===== config.mk =====
export PLATFORM = ihp-sg13g2
export DESIGN_NAME = sr_latch_bank
export DESIGN_NICKNAME = d
export VERILOG_FILES = /design/src/rtl/sr_bank_pkg.sv /design/src/rtl/sr_cell.sv /design/src/rtl/sr_latch_bank.sv
export SDC_FILE = /design/constraint.sdc
export NUM_CORES = 1
export LEC_CHECK = 0
export ABC_AREA = 1
export BUFFER_PORTS_ARGS = -buffer_cell sg13g2_buf_4
export CAP_MARGIN = 20
export CORE_AREA = 25 25 88 91
export CTS_BUF_LIST = sg13g2_buf_4 sg13g2_buf_8
export DETAILED_ROUTE_END_ITERATION = 8
export DIE_AREA = 0 0 113 116
export GPL_ROUTABILITY_DRIVEN = 0
export SETUP_SLACK_MARGIN = 0.02
export SYNTH_ARGS = -nofsm -noshare
export SYNTH_HDL_FRONTEND = slang
export SYNTH_SLANG_ARGS = --single-unit

===== constraint.sdc =====
create_clock -name clk -period 0.8 [get_ports clk]
set_input_delay 0.2 -clock clk [delete_from_list [all_inputs] [get_ports clk]]
set_output_delay 0.2 -clock clk [all_outputs]
set_load 0.02 [all_outputs]

===== src/rtl/sr_bank_pkg.sv =====
// Shared types and helpers for the sr_latch_bank slice.
// Holds the S=R=1 mode enum, the filter limit and the resolution function.
package sr_bank_pkg;

    typedef enum logic [1:0] {
        SR_HOLD,
        SR_SET_DOM,
        SR_RST_DOM,
        SR_TOGGLE
    } sr_mode_e;

    localparam int FILT_MAX = 15;

    function automatic logic sr_next(
        input sr_mode_e mode,
        input logic     q,
        input logic     s,
        input logic     r
    );
        logic nx;
        nx = q;
        case ({s, r})
            2'b10: nx = 1'b1;
            2'b01: nx = 1'b0;
            2'b11: begin
                case (mode)
                    SR_SET_DOM: nx = 1'b1;
                    SR_RST_DOM: nx = 1'b0;
                    SR_TOGGLE:  nx = ~q;
                    default:    nx = q;
                endcase
            end
            default: nx = q;
        endcase
        return nx;
    endfunction

endpackage


===== src/rtl/sr_cell.sv =====
// One gated set/reset channel with an optional input stability filter.
// Emits its stored bit and a flag for a qualified S=R=1 pair.
module sr_cell
    import sr_bank_pkg::*;
#(
    parameter sr_mode_e MODE = SR_HOLD,
    parameter int       FILT = 0,
    parameter logic     INIT = 1'b0
) (
    input  logic clk,
    input  logic rst_n,
    input  logic en,
    input  logic s,
    input  logic r,
    output logic q,
    output logic coll
);

    logic [1:0] qual;

    generate
        if (FILT > 0) begin : g_filt
            localparam int FC = (FILT > FILT_MAX) ? FILT_MAX : FILT;
            localparam logic [3:0] FL = 4'(FC);

            logic [1:0] cand;
            logic [3:0] cnt;
            logic [3:0] cnt_nx;

            // Count including the current sample, so F+1 samples act on edge k+F.
            always_comb begin
                cnt_nx = 4'd0;
                if ({s, r} == cand) begin
                    cnt_nx = (cnt == FL) ? FL : cnt + 4'd1;
                end
            end

            assign qual = (cnt_nx == FL) ? {s, r} : 2'b00;

            // Candidate pair and stability count; runs regardless of en.
            always_ff @(posedge clk or negedge rst_n) begin
                if (!rst_n) begin
                    cand <= 2'b00;
                    cnt  <= 4'd0;
                end else begin
                    cand <= {s, r};
                    cnt  <= cnt_nx;
                end
            end
        end else begin : g_raw
            assign qual = {s, r};
        end
    endgenerate

    // Stored bit: resolved from the qualified pair when enabled.
    always_ff @(posedge clk or negedge rst_n) begin
        if (!rst_n) begin
            q <= INIT;
        end else if (en) begin
            q <= sr_next(MODE, q, qual[1], qual[0]);
        end
    end

    assign coll = &qual;

endmodule


===== src/rtl/sr_latch_bank.sv =====
// Bank of N clocked set/reset cells with collision flag and counter.
// Define SR_LATCH_BANK_COLL_CNT_EN to build the saturating collision counter.
module sr_latch_bank
    import sr_bank_pkg::*;
#(
    parameter int             N     = 8,
    parameter sr_mode_e       MODE  = SR_HOLD,
    parameter int             FILT  = 0,
    parameter logic [N-1:0]   INIT  = '0,
    parameter int             CNT_W = 8
) (
    input  logic             clk,
    input  logic             rst_n,
    input  logic             en,
    input  logic [N-1:0]     s,
    input  logic [N-1:0]     r,
    input  logic             clr_coll,
    output logic [N-1:0]     q,
    output logic [N-1:0]     qbar,
    output logic             coll,
    output logic [CNT_W-1:0] coll_cnt
);

    logic [N-1:0] cell_coll;
    logic         coll_now;

    for (genvar i = 0; i < N; i++) begin : g_cell
        sr_cell #(
            .MODE (MODE),
            .FILT (FILT),
            .INIT (INIT[i])
        ) u_cell (
            .clk   (clk),
            .rst_n (rst_n),
            .en    (en),
            .s     (s[i]),
            .r     (r[i]),
            .q     (q[i]),
            .coll  (cell_coll[i])
        );
    end

    assign qbar     = ~q;
    assign coll_now = en & (|cell_coll);

    // Sticky collision flag; a clear still records a same-cycle collision.
    always_ff @(posedge clk or negedge rst_n) begin
        if (!rst_n) begin
            coll <= 1'b0;
        end else if (clr_coll) begin
            coll <= coll_now;
        end else if (coll_now) begin
            coll <= 1'b1;
        end
    end

`ifdef SR_LATCH_BANK_COLL_CNT_EN
    localparam logic [CNT_W-1:0] CMAX = '1;
    localparam logic [CNT_W-1:0] ONE  = CNT_W'(1);

    // Saturating count of collision cycles, restarted by clr_coll.
    always_ff @(posedge clk or negedge rst_n) begin
        if (!rst_n) begin
            coll_cnt <= '0;
        end else if (clr_coll) begin
            coll_cnt <= coll_now ? ONE : '0;
        end else if (coll_now && coll_cnt != CMAX) begin
            coll_cnt <= coll_cnt + ONE;
        end
    end
`else
    assign coll_cnt = '0;
`endif

endmodule


After elaboration in Yosys (flattened, before gate mapping)
Cells that the tools add are included.
- eq/ne operators: 16
- reduce and logical (&&, ||, !) cells: 26
- bitwise operators: 2
- multiplexer cells: 10
- operators with widths (kind ; count):
    AND reduction 2 bit ; 16
    nonzero test 2 bit ; 9
    equality test 2 x 1 -> 1 bit, second input constant ; 8
    equality test 2 bit, second input constant ; 8
    case mux 1 bit (2 select lines) ; 8
    inverter 8 bit ; 1
    OR reduction 8 bit ; 1
    2-to-1 mux 1 bit ; 2
    AND 1 bit ; 1
- bits of input ports: 20
- bits in registers: 9
- logic and storage cells: 63
- output and inout port bits: 25

Longest topological paths before layout
Gate-level depths: netlist of run 1.
- depth in word-level cells: 5
- depth in mapped cells: 6
- mapped depth without buffers: 6

Modules after synthesis
Synthesis of run 1 repeated with hierarchy kept, for this count alone.
- cell total of the unflattened synthesis: 131
- area, all modules: 1427.9 um^2
- by module, submodules not included (module ; sequential area each (um^2) ; cells each ; instances ; area an instance (um^2)):
    sr_cell ; 49.0 ; 12 ; 8 ; 141.5
    sr_latch_bank ; 49.0 ; 35 ; 1 ; 295.7

Least setup slack after synthesis of run 1
OpenSTA, ideal clock, no wires.
- kind: input -> register
- from: input r[2]
- to: register coll
- slack: 246 ps
- data arrival time: 435 ps
- setup time: 119 ps
- stages: 6
- cell sequence: nand2_2 -> nand2_2 -> nor2_2 -> nand2_1 -> nand2_1 -> nand2_1
- cells in the longest elaborated chain, start to end: 4
- elaborated cells between the ends (all ways): 5
- ends and longest elaborated chain (item ; RTL line ; RTL):
    start, declared ; sr_latch_bank.sv:16 ; input logic [N-1:0] r,
    AND reduction 2 bit (*) ; sr_cell.sv:64 ; assign coll = &qual;
    OR reduction 8 bit (*) ; sr_latch_bank.sv:44 ; assign coll_now = en & (|cell_coll);
    AND 1 bit (*) ; sr_latch_bank.sv:44 ;
    2-to-1 mux 1 bit or nonzero test 2 bit (tied branches) ; -- ;
    end signal, assigned ; sr_latch_bank.sv:51 ; coll <= coll_now;
    end, declared ; sr_latch_bank.sv:20 ; output logic coll,
Every way passes the cells marked *; elsewhere a longest branch is shown, timed or not.
A chain may end at the register's enable or synchronous reset.

Worst setup path in the final report of run 1
- from: register g_cell[2].u_cell.q
- to: output qbar[2]
- cells in the longest elaborated chain, start to end: 1
- ends and longest elaborated chain (item ; RTL line ; RTL):
    start, declared ; sr_cell.sv:15 ; output logic q,
    start signal, assigned ; sr_cell.sv:60 ; q <= sr_next(MODE, q, qual[1], qual[0]);
    inverter 8 bit ; sr_latch_bank.sv:43 ; assign qbar = ~q;
    end, declared ; sr_latch_bank.sv:19 ; output logic [N-1:0] qbar,
Every way passes these cells.

==> flow_summary.yaml, run 1 <==
clock_tree:
  ctsRootBufferMaster: "buf_4"
  clkTransAtPathRegs_ns: 0.04
  cts_tree: "built"
  ctsResizeCount: 0
  cts.sinks: 9
  cts_setup_buffers: 0
  htreeDepth: 1
  hold_buffers: 0
  clockBufferDepth: 2
  worstSkewPairLatency_ns: 0.16
  cts_made_buffers: 3
final_layout:
  drive_above_1_share: 0.412
  nFillCells: 269
  syn_to_final_growth_pct: 44.3
  fin_nets: 140
  finalNonFillerCells: 119
  n_antenna_cell: 0
setup_path:
  worst_setup_path_end_kind: "primary output"
  worstSetupStartpointType: "flip-flop"
  worstRegToRegCells: 2
  cp_max_fo: 4
  path_class: "reg2out"
  cpMaxStageDelayCell: "dfrbpq_1"
  max_stage_delay_ns: 0.22
  worstPathArrival_ns: 0.52
  crit_chain: "inv_1 -> buf_4"
  crit_required_ns: 0.60
timing:
  slew_violations: 0
  rsz0062_at_grt: "no"
  period_needed_ns: 0.719
  slew_headroom: 0.961
  post-route-period-util: 0.899
  worst_slack_ns: 0.0807
  hold_violations: 0
  skew_ns: 0
  drv_fanout: 0
  setup_tns_ns: 0
  setup_viol: 0
  tightestPinTransition_ns: 0.0969
  fmax_mhz: 1390
floorplan:
  die_area_um2: 13100
  taps: 0
  initial_utilization: 0.273
  die_width_um: 113
  ios: 45
  coreArea_um2: 4010
  rows: 17
  die_h_um: 116
placement:
  dp_hpwl_um: 2570
  dp.cells: 115
  dp_slack_ns: 0.0815
  numPortBuffers: 36
global_route:
  grt_pass1_wl_um: 4150
  grt_overflow: 0
  grt_max_degree: 9
  antenna_found_initial: 0
  grt_pass1_vias: 591
  grtUsageTotal: 0.0301
drt:
  vias: 530
  vias_per_cell: 4.45
  wl_um: 2840
  drcViolationCount: 0
  dr.first_iter.drc_count: 37
  wl_per_cell_um: 23.8
  ant_nets: 0
  drt-pass1-iter-count: 3
synth:
  ys_warn_count: 1
  postSynthAreaPerCell_um2: 12.7
  ys_seq_area_frac: 0.403
  yosys-top-cells-count: "16 x buf_1, 16 x nand2_1, 16 x o21ai_1"
  syn_area_um2: 1090
  synth_top_area_frac: 0.403
  synth.area.top_cells: "dfrbpq_1 40%, o21ai_1 13%, buf_1 11%, nand2_1 11%, nand2_2 7.0%"
  synthDistinctLibCells: 12
  ys.flop_type: "dfrbpq_1"
  yosys.area.top_type: "dfrbpq_1"
  synth-seq-cells: 9
  synthCells: 86
pwr:
  fin_total_pwr_w: 0.00136
  p_leak_nw: 162
  peakVddDrop_uv: 12900
  power_density_nw_per_um2: 861
hold_path:
  holdPathStages: 3
  hp-class: "in2reg"
flow_run:
  maxCapViolCount: 0
status:
  status: "finished, final reports clean"
## worst max-delay path: cells and delay by family, from the launching register on
family / cells / cell delay (ns)
flip-flops: 1 / 0.22
buffers and inverters: 2 / 0.13
## final timing paths
| check | slack (ns) | endpoint | start |
|---|---|---|---|
| worst max-delay path | 0.08 | qbar[2] | g_cell[2].u_cell.q |
| worst min-delay path | 0.22 | coll | en |
| worst max register to register | 0.31 | g_cell[7].u_cell.q | g_cell[7].u_cell.q |
| worst min register to register | 0.31 | coll | coll |
| max in group asynchronous | 0.40 | g_cell[1].u_cell.q | rst_n |
| min in group asynchronous | 0.24 | g_cell[2].u_cell.q | rst_n |
## logic make-up after synthesis
logic type             after synthesis  share of synthesized area
and+or+nand+nor                     34                      0.254
AOI/OAI and AO/OA                   16                      0.133
other                                1                    0.00663
DFF                                  9                      0.403
buffers and inverters               26                      0.204
## state kept, by name (all words and copies together) (netlist names)
register,count
coll,1
g_cell.u_cell.q,8
## per-stage QoR
step	instance area [µm²]	utilization	hold WS (ns)
2_1_floorplan	1140	-	0.293
3_3_place_gp	1530	0.381	0.286
3_5_place_dp	1530	0.381	0.302
4_1_cts	1580	0.394	0.217
5_1_grt	1580	0.394	0.237
6_report	1580	0.394	0.220
## where the power goes
group / internal [W] / switching (W) / total, W
registers: 0.000678 / 0.0000414 / 0.000720
logic: 0.000197 / 0.000198 / 0.000394
clock network: 0.000141 / 0.000103 / 0.000245
total: 0.00102 / 0.000342 / 0.00136
## final cells by class
type / instances / area, µm² / area share
tie: 8 / 58.1 / 0.0368
inverter: 9 / 61.7 / 0.0391
multi-input combinational: 50 / 423 / 0.268
timing repair buffer: 39 / 546 / 0.346
clock buffer: 3 / 43.5 / 0.0276
clock inverter: 1 / 5.44 / 0.00345
sequential: 9 / 441 / 0.279
## per-layer routing
metal   wire (µm)  global-route usage  up-vias
Metal3       1160              0.0442        2
Metal4          5                   0        0
Metal1          -                   -      318
Metal2       1670              0.0798      210
Metal5          0                   0        -
## cells in the final DEF (no fill, tap or decap), types with 2 or more instances in the layout
cell	n
buf_1	2
buf_4	39
dfrbpq_1	9
inv_1	9
nand2_1	16
nand2_2	7
nor2_1	9
o21ai_1	16
tielo	8
Note: power is estimated with default switching activity, not from simulation.
==> run 2, diff against run 1 <==
--- a/config.mk
+++ b/config.mk
@@ -6,12 +6,12 @@
 export NUM_CORES = 1
 export LEC_CHECK = 0
 export ABC_AREA = 1
-export BUFFER_PORTS_ARGS = -buffer_cell sg13g2_buf_4
 export CAP_MARGIN = 20
 export CORE_AREA = 25 25 88 91
 export CTS_BUF_LIST = sg13g2_buf_4 sg13g2_buf_8
 export DETAILED_ROUTE_END_ITERATION = 8
 export DIE_AREA = 0 0 113 116
+export DONT_BUFFER_PORTS = 1
 export GPL_ROUTABILITY_DRIVEN = 0
 export SETUP_SLACK_MARGIN = 0.02
 export SYNTH_ARGS = -nofsm -noshare
==> flow_summary.yaml, run 2 (same netlist as run 1, synthesis figures left out) <==
status:
  status: "finished, final reports clean"
final_layout:
  largest_reg_flops: 8
  fin_nets: 105
  largest-register: "g_cell.u_cell.q"
  layout_common_cells: "16 x o21ai_1, 16 x nand2_1, 9 x nor2_1, 9 x dfrbpq_1, 8 x tielo"
  reg_top3: "g_cell.u_cell.q: 8 flops, coll: 1 flops"
  n_antenna_cell: 0
  syn_to_final_growth_pct: -1.66
  drive_above_1_share: 0.238
clock_tree:
  htreeDepth: 1
  clockBufferDepth: 2
  hold_buffers: 0
  clkTransAtPathRegs_ns: 0.04
  worstSkewPairLatency_ns: 0.16
  cts_made_buffers: 3
  ctsRootBufferMaster: "buf_4"
  cts_tree: "built"
  cts.sinks: 9
timing:
  rsz0062_at_grt: "no"
  slew_headroom: 0.933
  fmax_mhz: 1360
  slew_violations: 0
  hold_violations: 0
  setup_tns_ns: 0
  hold_ws_ns: 0.130
  post-route-period-util: 0.918
  worst_slack_ns: 0.0659
  drv_fanout: 0
  period_needed_ns: 0.734
  tightestPinTransition_ns: 0.167
  setup_viol: 0
  skew_ns: 0
setup_path:
  worstSetupStartpointType: "flip-flop"
  worstReg2RegEnd: "g_cell[0].u_cell.q"
  worstRegToRegCells: 2
  worstPathArrival_ns: 0.53
  crit_buf_inv: 1
  cpMaxStageDelayCell: "dfrbpq_1"
  r2r-start: "g_cell[0].u_cell.q"
  max_stage_delay_ns: 0.28
  cp_max_fo: 4
  crit_required_ns: 0.60
  r2r_slack_ns: 0.25
  crit_chain: "inv_2"
  worst_setup_path_end_kind: "primary output"
  cp_top_family: "flip-flops"
  path_class: "reg2out"
floorplan:
  taps: 0
  rows: 17
  die_width_um: 113
  die_h_um: 116
  ios: 45
  die_area_um2: 13100
  coreArea_um2: 4010
  initial_utilization: 0.273
drt:
  wl_um: 2700
  drt-pass1-iter-count: 3
  vias: 429
  drcViolationCount: 0
  dr.first_iter.drc_count: 31
  ant_nets: 0
  vias_per_cell: 5.11
  wl_per_cell_um: 32.1
pwr:
  pwr-share-clk: 0.210
  p_leak_nw: 185
  peakVddDrop_uv: 9140
  swShare: 0.257
  pwr-share-seq: 0.648
  power_density_nw_per_um2: 1080
  fin_total_pwr_w: 0.00117
  switching_power_w: 0.000300
  comb_power_share: 0.142
  p_int_w: 0.000867
global_route:
  grt_overflow: 0
  grtUsageTotal: 0.0279
  antenna_found_initial: 0
  grt_max_degree: 10
  grt_pass1_vias: 441
  grt_pass1_wl_um: 3710
flow_run:
  maxCapViolCount: 0
placement:
  dp_hpwl_um: 2400
  dp_slack_ns: 0.164
  numPortBuffers: 0
hold_path:
  hp-class: "in2async"
[run 2: worst max path at each step]
stage                                  start       to  slack, ns  cells past startpoint
after global placement                  r[1]     coll       0.18                      6
after CTS                 g_cell[6].u_cell.q  qbar[6]       0.04                      1
after global routing      g_cell[4].u_cell.q  qbar[4]       0.02                      1
after floorplan                         r[2]     coll       0.25                      6
after detailed placement                r[1]     coll       0.16                      6
final                     g_cell[0].u_cell.q  qbar[0]       0.07                      1
[run 2: layer usage]
metal	track usage	part of all wire	vias up	routed length, µm
Metal4	0	0	0	0
Metal1	-	-	244	-
Metal3	0.0417	0.42	0	1140
Metal5	0	0	-	0
Metal2	0.0731	0.58	185	1560
[run 2: timing repair]
| item | 4_1_cts | 5_1_grt |
|---|---|---|
| gates resized for setup | 6 | 0 |
| setup buffers | 0 | 0 |
| endpoints found under the setup margin | 6 | 0 |
[run 2: power groups by stage]
stage / clock network, W / logic (W) / registers (W)
3_3_place_gp: 0 / 0.000162 / 0.000759
6_report: 0.000245 / 0.000166 / 0.000756
4_1_cts: 0.000248 / 0.000169 / 0.000761
2_1_floorplan: 0 / 0.000202 / 0.000714
5_1_grt: 0.000271 / 0.000187 / 0.000767
3_5_place_dp: 0 / 0.000166 / 0.000762
[run 2: cell type report]
| class | instances | area, µm² |
|---|---|---|
| Tie cell | 8 | 58.1 |
| Sequential cell | 9 | 441 |
| Timing Repair Buffer | 4 | 32.7 |
| Clock inverter | 1 | 5.44 |
| Clock buffer | 3 | 43.5 |
| Inverter | 9 | 72.6 |
| Multi-Input combinational cell | 50 | 423 |
| Fill cell | 286 | 2930 |
[run 2: metrics by stage]
stage | utilization | cells | cell area [µm²]
2_1_floorplan | - | 93 | 1140
3_3_place_gp | 0.253 | 80 | 1020
3_5_place_dp | 0.253 | 80 | 1020
4_1_cts | 0.268 | 84 | 1080
5_1_grt | 0.268 | 84 | 1080
6_report | 0.268 | 84 | 1080
